File: config.mk
export PLATFORM = ihp-sg13g2
export DESIGN_NAME = bcd_count_ctrl
export DESIGN_NICKNAME = d
export VERILOG_FILES = /design/src/rtl/bcd_pkg.sv /design/src/rtl/bcd_count_ctrl_inc3.sv /design/src/rtl/bcd_count_ctrl.sv
export SDC_FILE = /design/constraint.sdc
export NUM_CORES = 1
export LEC_CHECK = 0
export ABC_CLOCK_PERIOD_IN_PS = 1400
export BUFFER_PORTS_ARGS = -buffer_cell sg13g2_buf_2
export CAP_MARGIN = 25
export CORE_UTILIZATION = 53
export DETAILED_ROUTE_END_ITERATION = 7
export PLACE_DENSITY = 0.79
export SYNTH_ARGS = -nofsm -noshare
export SYNTH_HDL_FRONTEND = slang
export SYNTH_SLANG_ARGS = --single-unit
File: constraint.sdc
create_clock -name clk -period 1.4 [get_ports clk]
set_input_delay 0 -clock clk [delete_from_list [all_inputs] [get_ports clk]]
set_output_delay 0 -clock clk [all_outputs]
set_load 0.02 [all_outputs]
File: src/rtl/bcd_pkg.sv
// Shared types and constants for the three-digit BCD counter.
// Includes the load-value digit check used by the controller.
package bcd_pkg;

  typedef enum logic [1:0] {
    ST_IDLE  = 2'd0,
    ST_RUN   = 2'd1,
    ST_PAUSE = 2'd2,
    ST_DONE  = 2'd3
  } state_e;

  localparam logic [11:0] BCD_MAX   = 12'h999;
  localparam logic [3:0]  DIGIT_MAX = 4'd9;

  function automatic logic bcd_valid3(input logic [11:0] v);
    bcd_valid3 = (v[3:0] <= DIGIT_MAX) && (v[7:4] <= DIGIT_MAX) && (v[11:8] <= DIGIT_MAX);
  endfunction

endpackage

File: src/rtl/bcd_count_ctrl_inc3.sv
// Purely combinational three-digit BCD incrementer built from
// chained single-digit bcd_incrementer cells.
module bcd_incrementer (
  input  logic [3:0] digit_in,
  input  logic       inc,
  output logic [3:0] digit_out,
  output logic       carry
);
  import bcd_pkg::*;

  always_comb begin
    digit_out = digit_in;
    carry     = 1'b0;
    if (inc) begin
      if (digit_in >= DIGIT_MAX) begin
        digit_out = 4'd0;
        carry     = 1'b1;
      end else begin
        digit_out = digit_in + 4'd1;
      end
    end
  end
endmodule

module bcd_count_inc3 (
  input  logic [11:0] count_in,
  input  logic        en,
  output logic [11:0] count_out,
  output logic        carry_out
);
  logic [3:0] carry_chain;

  assign carry_chain[0] = en;
  assign carry_out      = carry_chain[3];

  generate
    for (genvar gi = 0; gi < 3; gi++) begin : g_digit
      bcd_incrementer u_digit (
        .digit_in  (count_in[4*gi +: 4]),
        .inc       (carry_chain[gi]),
        .digit_out (count_out[4*gi +: 4]),
        .carry     (carry_chain[gi+1])
      );
    end
  endgenerate
endmodule

File: src/rtl/bcd_count_ctrl.sv
// Sequencing controller for the three-digit BCD counter: command decode,
// tick prescaler, terminal-count handling and registered status flags.
module bcd_count_ctrl
  import bcd_pkg::*;
#(
  parameter int DIV         = 1,
  parameter bit STOP_AT_MAX = 1'b0
) (
  input  logic        clk,
  input  logic        reset_n,
  input  logic        start,
  input  logic        stop,
  input  logic        clr,
  input  logic        load,
  input  logic [11:0] load_val,
  input  logic        tick,
  output logic [11:0] count,
  output logic        running,
  output logic        done,
  output logic        wrap,
  output logic        ovf,
  output logic        load_err
);

  localparam int              PRE_W    = (DIV <= 1) ? 1 : $clog2(DIV);
  localparam logic [PRE_W-1:0] PRE_LAST = PRE_W'(DIV - 1);

  state_e           state_q, state_d;
  logic [11:0]      count_q, count_d;
  logic [PRE_W-1:0] pre_q, pre_d;
  logic             ovf_q, ovf_d;
  logic             wrap_q, wrap_d;
  logic             load_err_q, load_err_d;
  logic             running_q, running_d;
  logic             done_q, done_d;

  logic             tick_run;
  logic             tick_hit;
  logic [11:0]      inc_val;
  logic             inc_carry;

  // A tick only reaches the prescaler when no higher-priority command is present.
  assign tick_run = tick && !clr && !load && !stop && !start && (state_q == ST_RUN);
  assign tick_hit = tick_run && (pre_q == PRE_LAST);

  bcd_count_inc3 u_inc3 (
    .count_in  (count_q),
    .en        (tick_hit),
    .count_out (inc_val),
    .carry_out (inc_carry)
  );

  always_comb begin
    state_d    = state_q;
    count_d    = count_q;
    pre_d      = pre_q;
    ovf_d      = ovf_q;
    wrap_d     = 1'b0;
    load_err_d = 1'b0;

    if (clr) begin
      count_d = '0;
      pre_d   = '0;
      ovf_d   = 1'b0;
      state_d = ST_IDLE;
    end else if (load) begin
      if (bcd_valid3(load_val)) begin
        count_d = load_val;
        pre_d   = '0;
        if (state_q == ST_DONE) state_d = ST_IDLE;
      end else begin
        load_err_d = 1'b1;
      end
    end else if (stop) begin
      if (state_q == ST_RUN) state_d = ST_PAUSE;
    end else if (start) begin
      if (state_q == ST_IDLE || state_q == ST_PAUSE) state_d = ST_RUN;
    end else if (tick_run) begin
      if (tick_hit) begin
        pre_d = '0;
        // Carry-out means the count was 999; terminal mode holds instead of wrapping.
        if (STOP_AT_MAX && inc_carry) begin
          state_d = ST_DONE;
        end else begin
          count_d = inc_val;
          if (inc_carry) begin
            wrap_d = 1'b1;
            ovf_d  = 1'b1;
          end
        end
      end else begin
        pre_d = pre_q + 1'b1;
      end
    end

    running_d = (state_d == ST_RUN);
    done_d    = (state_d == ST_DONE);
  end

  always_ff @(posedge clk or negedge reset_n) begin
    if (!reset_n) begin
      state_q    <= ST_IDLE;
      count_q    <= '0;
      pre_q      <= '0;
      ovf_q      <= 1'b0;
      wrap_q     <= 1'b0;
      load_err_q <= 1'b0;
      running_q  <= 1'b0;
      done_q     <= 1'b0;
    end else begin
      state_q    <= state_d;
      count_q    <= count_d;
      pre_q      <= pre_d;
      ovf_q      <= ovf_d;
      wrap_q     <= wrap_d;
      load_err_q <= load_err_d;
      running_q  <= running_d;
      done_q     <= done_d;
    end
  end

  assign count    = count_q;
  assign running  = running_q;
  assign done     = done_q;
  assign wrap     = wrap_q;
  assign ovf      = ovf_q;
  assign load_err = load_err_q;

endmodule
### Word-level counts from Yosys, hierarchy flattened

Index checks and enable logic that the tools add are counted.

* register bits after elaboration: 20
* input port bits: 19
* output and inout port bits: 17
* word-level logic and storage cells: 108

* add/subtract/negate cells: 4
* order comparisons: 6
* eq/ne operators: 11
* multiplexer cells: 50
* bitwise gates (word level): 1
* reduce and logical (&&, ||, !) cells: 26

Operators with widths (number)
* $mux W12: 7
* $mux W1: 30
* $mux W4: 5
* $reduce_and A6 Y1: 3
* $mux W2: 8
* $add A4 B1 Y4 const B: 3
* $ge A4 B4 Y1 const B: 3
* $le A4 B4 Y1 const B: 3
* $reduce_bool A3 Y1: 4
* $logic_and A1 B1 Y1: 8
* $eq A2 B2 Y1 const B: 3
* $ne A3 B1 Y1 const B: 2
* $reduce_bool A2 Y1: 3
* $reduce_and A5 Y1: 1
* $eq A2 B1 Y1 const B: 2
* $logic_not A1 Y1: 4
* $ne A2 B1 Y1 const B: 2
* $reduce_and A4 Y1: 1
* $ne A3 B2 Y1 const B: 1
* $logic_not A2 Y1: 1
* $ne A2 B2 Y1 const B: 1
* $add A1 B1 Y1 const B: 1
* $logic_or A1 B1 Y1: 1
* $not A1 Y1: 1

### Depth between registers and ports, before layout

Gate-level depths: netlist (run 1).

* depth in word-level cells: 17
* gate-level depth with buffers: 7

### Cells and area by module

From an unflattened synthesis (run 1), not the netlist that was laid out.

* cell total of the unflattened synthesis: 164
* area, all modules: 2431.3 sq um

By module, submodules not included
* bcd_count_ctrl: times used 1, cells an instance 110, area an instance 1930.5 sq um, seq. area each 979.8 sq um
* bcd_incrementer: times used 3, cells an instance 18, area an instance 166.9 sq um, seq. area each 0.0 sq um

### Worst setup path after synthesis (run 1)

OpenSTA, ideal clock, no wires.

* path kind: register to register
* from: register state_q[0]
* to: register count_q[11], in the netlist count[11]
* setup time: 0.123 ns
* arrival time: 0.899 ns
* required time: 1.277 ns
* slack: 0.378 ns
* cell stages (with the launch flop): 6
* path buffers: 0
* period minus slack after synthesis: 1.022 ns
* cells stage by stage: dfrbpq_1 -> nand2b_1 -> nor4_2 -> nand4_1 -> nand2_2 -> mux2_1

* longest elaborated chain between the ends: 7

Ends and longest elaborated chain
* start: declaration: RTL line bcd_count_ctrl.sv:28 `state_e state_q, state_d;`
* start signal: assignment: RTL line bcd_count_ctrl.sv:111 `state_q <= state_d;`
* $eq A2 B1 Y1 (*): RTL line bcd_count_ctrl.sv:43 `assign tick_run = tick && !clr && !load && !stop && !start && (state_q == ST_RUN);`
* $logic_and A1 B1 Y1 (*): RTL line bcd_count_ctrl.sv:43
* $logic_and A1 B1 Y1: RTL line bcd_count_ctrl.sv:44 `assign tick_hit = tick_run && (pre_q == PRE_LAST);`
* $mux W1 (2 in series): RTL line bcd_count_ctrl_inc3.sv:14 `if (inc) begin`
* $reduce_bool A3 Y1 (no source line)
* $reduce_and A6 Y1 (no source line) (*)
* end signal: assignment: RTL line bcd_count_ctrl.sv:112 `count_q <= count_d;`
* end: declaration: RTL line bcd_count_ctrl.sv:29 `logic [11:0] count_q, count_d;`

Every way passes the cells marked *; elsewhere a longest branch is shown, timed or not.
A chain may end at the register's enable or synchronous reset.

### Final worst setup path (run 1)

* from: register state_q[0]
* to: register count_q[4], in the netlist count[4]

* longest elaborated chain between the ends: 6

Ends and longest elaborated chain (RTL line)
* $eq A2 B1 Y1 (*): bcd_count_ctrl.sv:43
* $logic_and A1 B1 Y1 (*): bcd_count_ctrl.sv:43
* $logic_and A1 B1 Y1: bcd_count_ctrl.sv:44
* $mux W1: bcd_count_ctrl_inc3.sv:14
* $reduce_bool A3 Y1 (no source line)
* $reduce_and A6 Y1 (no source line) (*)

Marks and branches as above.

==> metrics.log, run 1 <==
[metrics] Area Growth Syn to Fin: 19.0%
[metrics] post-synthesis cell type count: 27
[metrics] status: finished, final reports clean
[metrics] startpoint kind of the worst setup timing path: flip-flop
[metrics] hold slack: ~0.012 ns
[metrics] Clk Tree Root Cell: buf_2
[metrics] # hold bufs at CTS: 1
[metrics] DR vias/cell: approximately 6.2
[metrics] Hold Path Stages: 3
[metrics] sum of negative setup slack: 0 ns
[metrics] min Tclk post-route: 1.27 ns
[metrics] yosys synthesis warning count: 1
[metrics] total clock buffers created by CTS: 5
[metrics] number of gates given a new drive strength after cts: 0
[metrics] Worst Hold Endpoint: count[0]$_DFFE_PN0P_
[metrics] count of nets left with antenna violations after detail routing: 0
[metrics] number of tap cells added at floorplan: 0
[metrics] highest attainable clock frequency: a little under 0.8 GHz
[metrics] Via Count: 1118
[metrics] half-perimeter wire length of the detailed placement result: approximately 3600 um
[metrics] beginning of the worst register-to-register path: state_q[0]$_DFF_PN0_
[metrics] Starting DRT DRC Count: 79
[metrics] Worst-Skew Late Latency: 0.20 ns
[metrics] count of endpoints failing setup in the final report: 0
[metrics] count of mapped cells out of synthesis: 136
[metrics] most numerous cell types in the synthesized netlist: dfrbpq_1, o21ai_1, nor2_1
[metrics] Residual DRC: 0
[metrics] vertical die dimension: 98.2 um
[metrics] total count of hold-check failures in the final report: 0
[metrics] area of the placeable core: 3800 um^2
[metrics] Hold Path Class: in2reg
[metrics] fraction of final layout cells sized beyond drive strength 1: 25.4%
[metrics] nature of the critical path endpoint: flip-flop
[metrics] depth of the CTS H-tree: 2
[metrics] WL/cell: 24.3 um
[metrics] clock transition time at the flip-flop clock pins of the worst setup and hold paths: 0.06 ns
[metrics] layout net count: ~200
[metrics] final max-slew violation count: 0
[metrics] placed cell count: 175
[metrics] cell area after technology mapping: 2120 um^2
[metrics] endpoint arrival time on the critical path: between 1 and 1.5 ns
[metrics] IR drop worst, VDD: a little under 5000 uV
[metrics] count of clock tree sinks: 20
[metrics] first-pass GRT wire length: between 7000 and 8000 um
[metrics] slew margin rel.: 88.1%
[metrics] pin count of the biggest net entering global routing: 9
[metrics] reported max-cap violation count: 0
[metrics] max-fanout violation count: 0
[metrics] number of antenna violations at the first check in global routing: 0
[metrics] class of the most critical setup path: reg2reg
[metrics] std cell rows: 16
[metrics] power density over the cells: 513 nW/um^2
[metrics] num ports: 36
[metrics] IO Port Bufs: 35
[metrics] average size of a mapped cell: about 16 um^2
[metrics] count of non-filler cells in the finished layout: 181
[metrics] routability cong.: 0.506
[metrics] diode insertion count for antenna repair: 0
[metrics] TritonCTS clock tree: done
[metrics] share of the cycle needed by the critical path after routing: 90.4%
[metrics] Die Area: between 9000 and 10000 um^2
[metrics] floorplan die width: approximately 98 um
[metrics] number of nets in the synthesized netlist: 155
[metrics] cell with the most instances after synthesis: dfrbpq_1
[metrics] critical path required time: 1.48 ns
[metrics] Leak Pwr: around 94 nW
[metrics] R2R cell count: 5
[metrics] length of the first detailed-routing pass in iterations: 4
[metrics] startpoint of the most critical hold path: load_val[0]
[metrics] Reg-to-Reg End: count[4]$_DFFE_PN0P_
[metrics] area share of the largest cell type after synthesis: 46.2%
[metrics] maximum number of buffers from clock root to sink: 2
[metrics] flop and latch count out of synthesis: 20
[metrics] Post-CTS Repair Setup Buffers: 0
[metrics] internal reg-to-reg setup slack: 0.13 ns
[metrics] dominant cells by area after synthesis: dfrbpq_1, o21ai_1, mux2_1, nor2_1, a21oi_1
[metrics] primary flip-flop cell chosen by synthesis mapping: dfrbpq_1
[metrics] top cell type by total area after synthesis: dfrbpq_1
[metrics] via count of the first global-routing pass: 1126
[metrics] slew at the pin closest to its max-slew limit: about 0.30 ns
[metrics] grt total ovfl: 0
[metrics] largest driver fanout on the critical path: 7
[metrics] filler instances: 190
[metrics] DRT Wirelength: 4410 um
[metrics] Worst Skew: 0.0133 ns
[metrics] starting density of the core: 55.7%
[metrics] total routing resource utilization after global routing: 6.88%
[metrics] setup repair after global routing missed its margin: false
[metrics] sequential element share of the synthesized area: 46.2%
## cell usage in the layout (no fill, tap or decap), types with 2 or more instances in the layout
cell type / Yosys / final
xor2_1: 2 / 2
dfrbpq_1: 20 / 20
nor4_2: 2 / 2
nor2_1: 16 / 16
a21oi_1: 8 / 8
mux2_1: 7 / 7
buf_1: 2 / 6
and3_1: 2 / 2
a221oi_1: 2 / 2
inv_1: 7 / 7
a21o_1: 2 / 2
a22oi_1: 6 / 6
nor3_1: 8 / 8
o21ai_1: 17 / 17
nand2b_1: 6 / 6
nor2b_1: 8 / 8
nand2_1: 9 / 9
buf_2: 1 / 42
and2_1: 3 / 3
## how the worst max path moves through the flow
stage,startpoint,end,slack (ns),cells past startpoint
global placement,state_q[0]$_DFF_PN0_,count[7]$_DFFE_PN0P_,0.24,5
floorplan,state_q[0]$_DFF_PN0_,count[11]$_DFFE_PN0P_,0.38,5
CTS,state_q[0]$_DFF_PN0_,count[6]$_DFFE_PN0P_,0.15,5
detailed placement,state_q[0]$_DFF_PN0_,count[6]$_DFFE_PN0P_,0.17,5
finish,state_q[0]$_DFF_PN0_,count[4]$_DFFE_PN0P_,0.13,5
global route,state_q[0]$_DFF_PN0_,count[4]$_DFFE_PN0P_,0.02,5
## sequential cells by signal (all words and copies together) (netlist names)
signal	flops
count	12
done	1
load_err	1
ovf	1
pre_q	1
running	1
state_q	2
wrap	1
## metrics by stage
stage               util [%]  area (um^2)  setup slack (ns)  power [W]
global route            66.3         2520            0.0193    0.00135
finish                  66.3         2520             0.134    0.00129
detailed placement      64.7         2460             0.172    0.00111
CTS                     66.3         2520             0.149    0.00130
global placement        64.7         2460             0.235    0.00110
floorplan                  -         2120             0.378    0.00102
## kinds of logic (layout without fill, tap and decap cells)
| group | count (synthesis) | count (layout) | share of synthesized area (%) |
|---|---|---|---|
| compound gates | 35 | 35 | 16.3 |
| xor+xnor | 3 | 3 | 2.06 |
| buf+inv | 11 | 56 | 3.60 |
| flops | 20 | 20 | 46.2 |
| mux | 7 | 7 | 5.99 |
| simple gates | 60 | 60 | 25.8 |
## where the power goes
group          switching, W  internal [W]  total, W
logic              0.000127      0.000107  0.000233
registers         0.0000382      0.000830  0.000868
clock network      0.000122     0.0000712  0.000193
## per-layer routing
metal / share of wire, % / wire [um] / global-route usage (%)
Metal3: 43 / 1890 / 10.4
Metal4: 2.8 / 123 / 0
Metal2: 54 / 2390 / 18.2
Metal5: 0 / 0 / 0
## worst max-delay path, stage by stage, from the launching register on
cell and delay (ns):
dfrbpq_1 0.26, nand2b_1 0.12, nor4_2 0.17, a221oi_1 0.19, nor2_1 0.21, mux2_1 0.21
## layout make-up
| cell class | instances | area (um^2) | share of cell area (%) |
|---|---|---|---|
| clock buffer | 5 | 45.4 | 1.80 |
| timing repair buffer | 44 | 396 | 15.7 |
| inverter | 7 | 38.1 | 1.51 |
| multi-input combinational | 105 | 1060 | 42.2 |
| sequential | 20 | 980 | 38.8 |
Power figures use the tool's default switching activity.
==> run 2, diff against run 1 <==
--- a/config.mk
+++ b/config.mk
@@ -6,7 +6,7 @@
 export NUM_CORES = 1
 export LEC_CHECK = 0
 export ABC_CLOCK_PERIOD_IN_PS = 1400
-export BUFFER_PORTS_ARGS = -buffer_cell sg13g2_buf_2
+export BUFFER_PORTS_ARGS = -buffer_cell sg13g2_buf_4
 export CAP_MARGIN = 25
 export CORE_UTILIZATION = 53
 export DETAILED_ROUTE_END_ITERATION = 7
==> metrics.log, run 2 (synthesized netlist as in run 1, its figures left out) <==
[metrics] status: finished, final reports clean
[metrics] Worst Skew: around 0.0065 ns
[metrics] IR drop worst, VDD: 3500 uV
[metrics] clock group share of total power: 14.2%
[metrics] grt total ovfl: 0
[metrics] floorplan die width: 98.2 um
[metrics] Switching Fraction: 21.3%
[metrics] IO Port Bufs: 35
[metrics] filler instances: roughly 180
[metrics] endpoint arrival time on the critical path: about 1.3 ns
[metrics] DR vias/cell: 6.08
[metrics] slew at the pin closest to its max-slew limit: about 0.20 ns
[metrics] maximum number of buffers from clock root to sink: 2
[metrics] depth of the CTS H-tree: 2
[metrics] DRT Wirelength: 4290 um
[metrics] number of gates given a new drive strength after cts: 0
[metrics] total clock buffers created by CTS: 5
[metrics] max-fanout violation count: 0
[metrics] count of nets left with antenna violations after detail routing: 0
[metrics] Hold Path Class: in2reg
[metrics] min Tclk post-route: 1.24 ns
[metrics] leading cell type in the layout, fill and taps excluded: buf_4
[metrics] share of the cycle needed by the critical path after routing: around nine tenths
[metrics] layout net count: between 200 and 250
[metrics] clock transition time at the flip-flop clock pins of the worst setup and hold paths: 0.06 ns
[metrics] largest driver fanout on the critical path: 7
[metrics] total routing resource utilization after global routing: 6.71%
[metrics] Worst-Skew Late Latency: 0.20 ns
[metrics] power density over the cells: between 400 and 500 nW/um^2
[metrics] Routed Metal2 length: 2260 um
[metrics] Clk Tree Root Cell: buf_2
[metrics] std cell rows: 16
[metrics] reported max-cap violation count: 0
[metrics] sum of negative setup slack: 0 ns
[metrics] TritonCTS clock tree: done
[metrics] routability cong.: 0.508
[metrics] highest attainable clock frequency: 0.805 GHz
[metrics] via count of the first global-routing pass: 1125
[metrics] Via Count: 1119
[metrics] total count of hold-check failures in the final report: 0
[metrics] num ports: 36
[metrics] number of tap cells added at floorplan: 0
[metrics] Die Area: 9650 um^2
[metrics] class of the most critical setup path: reg2reg
[metrics] fraction of final layout cells sized beyond drive strength 1: 23.9%
[metrics] final max-slew violation count: 0
[metrics] half-perimeter wire length of the detailed placement result: 3500 um
[metrics] critical path required time: 1.48 ns
[metrics] sum of Metal3 wire segment lengths after detailed routing: 1900 um
[metrics] first-pass GRT wire length: 6940 um
[metrics] setup repair after global routing missed its margin: false
[metrics] Psw: roughly 0.00028 W
[metrics] combinational power share: 20.1%
[metrics] vertical die dimension: 98.2 um
[metrics] Area Growth Syn to Fin: 29.3%
[metrics] total power draw: 0.00132 W
[metrics] Residual DRC: 0
[metrics] area of the placeable core: 3800 um^2
[metrics] length of the first detailed-routing pass in iterations: 4
[metrics] Starting DRT DRC Count: around 80
[metrics] most frequent cells in the layout: buf_4, dfrbpq_1, o21ai_1, nor2_1, buf_1
[metrics] slew margin rel.: 92.0%
[metrics] Finished Core Util: a little over 70%
[metrics] startpoint kind of the worst setup timing path: flip-flop
[metrics] total internal power: 0.00104 W
[metrics] number of flip-flops in the largest register: 12
[metrics] part of the total power dissipated in sequential elements: 65.7%
[metrics] Metal4 wirelength from detailed routing: 129 um
[metrics] Leak Pwr: 84.1 nW
[metrics] starting density of the core: 55.7%
[metrics] pin count of the biggest net entering global routing: 8
[metrics] count of clock tree sinks: 20
[metrics] diode insertion count for antenna repair: 0
[metrics] count of endpoints failing setup in the final report: 0
[metrics] WL/cell: between 20 and 25 um
[metrics] nature of the critical path endpoint: flip-flop
[metrics] number of antenna violations at the first check in global routing: 0
-- run 2: cell count changes in the layout (fill, tap and decap cells not counted) --
cell	before	now
buf_2	42	5
buf_4	0	35
dlygate4sd3_1	1	2
buf_1	6	10
-- run 2: path summary, 6_finish.rpt --
check,start,to,slack [ns],cells after the start
hold / removal,load_val[0],count[0]$_DFFE_PN0P_,0.02,3
setup / recovery,state_q[0]$_DFF_PN0_,count[1]$_DFFE_PN0P_,0.16,7
max in group asynchronous,reset_n,count[10]$_DFFE_PN0P_,0.62,4
setup reg to reg,state_q[0]$_DFF_PN0_,count[1]$_DFFE_PN0P_,0.16,7
hold reg to reg,pre_q$_DFFE_PN0P_,pre_q$_DFFE_PN0P_,0.30,1
min in group asynchronous,reset_n,count[4]$_DFFE_PN0P_,0.36,2
-- run 2: through the flow --
stage / cell area (um^2) / setup WS, ns / hold slack [ns] / instances
finish: 2740 / 0.158 / 0.0157 / 184
global route: 2740 / 0.0301 / 0.000163 / 184
CTS: 2740 / 0.154 / 0.00861 / 184
detailed placement: 2660 / 0.166 / 0.151 / 177
global placement: 2660 / 0.257 / 0.150 / 177
floorplan: 2120 / 0.378 / 0.0970 / 136
-- run 2: power by group through the flow --
| stage | registers, W | clock network [W] | logic, W |
|---|---|---|---|
| finish | 0.000869 | 0.000188 | 0.000265 |
| CTS | 0.000869 | 0.000195 | 0.000267 |
| floorplan | 0.000899 | 0 | 0.000117 |
| global placement | 0.000880 | 0 | 0.000258 |
| global route | 0.000874 | 0.000221 | 0.000288 |
| detailed placement | 0.000882 | 0 | 0.000261 |
-- run 2: area by class of cell --
class	count	area, um^2	share of cell area [%]
clock buffers	5	45.4	1.66
inverters	7	38.1	1.39
multi-input cells	105	1060	38.8
repair buffers	47	613	22.4
flip-flops and latches	20	980	35.8
-- run 2: repair_timing --
action	CTS	global route
hold endpoints to repair	5	0
hold buffers	2	0
setup buffers	0	0
-- run 2: worst max-delay path, cell delays in order (launching register included) --
cell,delay (ns)
dfrbpq_1,0.25
nand2b_1,0.12
nor4_2,0.16
a221oi_1,0.13
buf_1,0.14
buf_1,0.14
o21ai_1,0.12
o21ai_1,0.06
-- run 2: routing by layer --
| metal | vias up | part of all wire [%] | track usage [%] |
|---|---|---|---|
| Metal4 | 0 | 3.0 | 0 |
| Metal1 | 590 | - | - |
| Metal5 | - | 0 | 0 |
| Metal2 | 506 | 53 | 17.6 |
| Metal3 | 23 | 44 | 10.2 |
==> run 3, diff against run 2 <==
--- a/config.mk
+++ b/config.mk
@@ -5,12 +5,14 @@
 export SDC_FILE = /design/constraint.sdc
 export NUM_CORES = 1
 export LEC_CHECK = 0
-export ABC_CLOCK_PERIOD_IN_PS = 1400
+export ABC_CLOCK_PERIOD_IN_PS = 1200
 export BUFFER_PORTS_ARGS = -buffer_cell sg13g2_buf_4
 export CAP_MARGIN = 25
 export CORE_UTILIZATION = 53
 export DETAILED_ROUTE_END_ITERATION = 7
 export PLACE_DENSITY = 0.79
+export RECOVER_POWER = 50
+export SETUP_SLACK_MARGIN = 0.4
 export SYNTH_ARGS = -nofsm -noshare
 export SYNTH_HDL_FRONTEND = slang
 export SYNTH_SLANG_ARGS = --single-unit
==> constraint.sdc (replaced) <==
create_clock -name clk -period 1.2 [get_ports clk]
set_input_delay 0 -clock clk [delete_from_list [all_inputs] [get_ports clk]]
set_output_delay 0 -clock clk [all_outputs]
set_load 0.02 [all_outputs]
==> metrics.log, run 3 (synthesized netlist as in run 1, its figures left out) <==
[metrics] placed cell areas: 2690 um^2
[metrics] critical path required time: 1.28 ns
[metrics] num ports: 36
[metrics] Switching Fraction: 22.3%
[metrics] beginning of the worst register-to-register path: state_q[1]$_DFF_PN0_
[metrics] number of tap cells added at floorplan: 0
[metrics] WL/cell: 24.5 um
[metrics] sum of negative setup slack: 0 ns
[metrics] leading cell type in the layout, fill and taps excluded: buf_1
[metrics] Leak Pwr: 81.9 nW
[metrics] class of the most critical setup path: reg2reg
[metrics] routability cong.: 0.508
[metrics] number of antenna violations at the first check in global routing: 0
[metrics] number of flip-flops in the largest register: 12
[metrics] count of clock tree sinks: 20
[metrics] setup repair after global routing missed its margin: true
[metrics] vertical die dimension: between 90 and 100 um
[metrics] status: finished, final reports clean
[metrics] via count of the first global-routing pass: 1192
[metrics] Hold Path Stages: 3
[metrics] GR Layer Usage Metal4: 0.674%
[metrics] starting density of the core: 55.7%
[metrics] Worst-Skew Late Latency: 0.20 ns
[metrics] diode insertion count for antenna repair: 0
[metrics] TritonCTS clock tree: done
[metrics] min Tclk post-route: approximately 1.1 ns
[metrics] floorplan die width: 98.2 um
[metrics] Die Area: a little under 10000 um^2
[metrics] DRT Wirelength: a little under 5000 um
[metrics] Finished Core Util: 73.6%
[metrics] half-perimeter wire length of the detailed placement result: 3700 um
[metrics] combinational power share: between 10% and 20%
[metrics] nature of the critical path endpoint: flip-flop
[metrics] startpoint of the most critical hold path: load_val[2]
[metrics] Reg area: 983 um^2
[metrics] Via Count: 1217
[metrics] setup ws final: 0.0541 ns
[metrics] startpoint kind of the worst setup timing path: flip-flop
[metrics] grt total ovfl: 0
[metrics] highest attainable clock frequency: 0.873 GHz
[metrics] share of the cycle needed by the critical path after routing: 95.5%
[metrics] power density over the cells: 567 nW/um^2
[metrics] reported max-cap violation count: 0
[metrics] clock group share of total power: between 10% and 20%
[metrics] most frequent cells in the layout: buf_1, buf_4, dfrbpq_1, o21ai_1, nor2_1
[metrics] area of the placeable core: between 3000 and 4000 um^2
[metrics] internal reg-to-reg setup slack: 0.05 ns
[metrics] Hold Path Class: in2reg
[metrics] Reg-to-Reg End: count[9]$_DFFE_PN0P_
[metrics] final max-slew violation count: 0
[metrics] Psw: 0.000354 W
[metrics] depth of the CTS H-tree: 2
[metrics] Residual DRC: 0
[metrics] total clock buffers created by CTS: 5
[metrics] Most Used Layer, Global Route: Metal2
[metrics] endpoint arrival time on the critical path: 1.23 ns
[metrics] DR vias/cell: 6.15
[metrics] clock transition time at the flip-flop clock pins of the worst setup and hold paths: 0.06 ns
[metrics] IO Port Bufs: 35
[metrics] hold slack: 0.0510 ns
[metrics] routing usage on Metal2: between 15 and 20%
[metrics] Clk Tree Root Cell: buf_2
[metrics] std cell rows: 16
[metrics] layout net count: 216
[metrics] Starting DRT DRC Count: between 100 and 150
[metrics] part of the total power dissipated in sequential elements: 63.8%
[metrics] slew margin rel.: 90.5%
[metrics] Area Growth Syn to Fin: 32.0%
[metrics] maximum number of buffers from clock root to sink: 2
[metrics] pin count of the biggest net entering global routing: 9
[metrics] max-fanout violation count: 0
[metrics] IR drop worst, VDD: 5580 uV
[metrics] total routing resource utilization after global routing: 7.29%
[metrics] Worst Hold Endpoint: count[2]$_DFFE_PN0P_
[metrics] largest driver fanout on the critical path: 4
[metrics] count of nets left with antenna violations after detail routing: 0
[metrics] pre-CTS setup slack: 0.0575 ns
[metrics] R2R cell count: 7
[metrics] length of the first detailed-routing pass in iterations: 4
[metrics] total count of hold-check failures in the final report: 0
[metrics] Worst Skew: 0.0153 ns
[metrics] fraction of final layout cells sized beyond drive strength 1: a little over a fifth
[metrics] count of endpoints failing setup in the final report: 0
[metrics] slew at the pin closest to its max-slew limit: 0.237 ns
[metrics] combined area of the multi-input logic cells: between 1000 and 1500 um^2
[metrics] GR Util Metal3: between 10% and 20%
[metrics] first-pass GRT wire length: 7650 um
[metrics] summed area of non-filler cells in the final layout: 2800 um^2
[metrics] total internal power: 0.00123 W
[metrics] filler instances: approximately 180
## run 3: changes by cell type in the layout (fill, tap and decap cells not counted), moves of 3 or more
cell / delta
nor2_2: +3
buf_4: -13
nor2_1: -3
buf_1: +24
## run 3: layer usage
metal	vias up	wire (um)
Metal1	613	-
Metal2	548	2600
Metal3	56	1920
Metal4	0	333
Metal5	-	0
## run 3: final cells by class
| class | count | share of cell area, % |
|---|---|---|
| timing repair buffer | 58 | 22.1 |
| inverter | 7 | 1.36 |
| multi-input combinational | 105 | 39.0 |
| sequential | 20 | 35.1 |
| clock buffer | 8 | 2.40 |
## run 3: timing repair
item,in CTS,in global routing
setup endpoints to repair,14,18
pin swaps,6,5
setup buffers,7,4
endpoints found under the hold margin,4,0
gates resized for setup,3,4
gates cloned,0,0
hold buffers,2,0
## run 3: worst max-delay path: stages (launching register included)
cell and delay [ns]:
dfrbpq_2 0.20, nand2b_2 0.12, nor4_2 0.15, buf_1 0.11, nand4_1 0.11, buf_2 0.12, nand2_2 0.07, mux2_1 0.17
## run 3: power by group through the flow
stage | combinational (W) | sequential, W | clock (W)
after global placement | 0.000304 | 0.00103 | 0
after CTS | 0.000326 | 0.00102 | 0.000267
final | 0.000313 | 0.00101 | 0.000262
after floorplan | 0.000141 | 0.00106 | 0
after detailed placement | 0.000312 | 0.00104 | 0
after global routing | 0.000340 | 0.00102 | 0.000298
## run 3: stage by stage
stage | cells | power [W]
4_1_cts | 194 | 0.00161
6_report | 198 | 0.00159
3_3_place_gp | 177 | 0.00134
2_1_floorplan | 136 | 0.00120
5_1_grt | 198 | 0.00165
3_5_place_dp | 177 | 0.00135
## run 3: worst max-delay path by stage
stage,from,end,slack (ns),depth (start not counted)
floorplan,state_q[1]$_DFF_PN0_,count[5]$_DFFE_PN0P_,0.20,6
global placement,state_q[1]$_DFF_PN0_,count[3]$_DFFE_PN0P_,0.12,6
detailed placement,state_q[1]$_DFF_PN0_,count[1]$_DFFE_PN0P_,0.06,6
CTS,state_q[1]$_DFF_PN0_,count[1]$_DFFE_PN0P_,0.1,6
global route,state_q[1]$_DFF_PN0_,count[9]$_DFFE_PN0P_,-0.02,7
finish,state_q[1]$_DFF_PN0_,count[9]$_DFFE_PN0P_,0.05,7
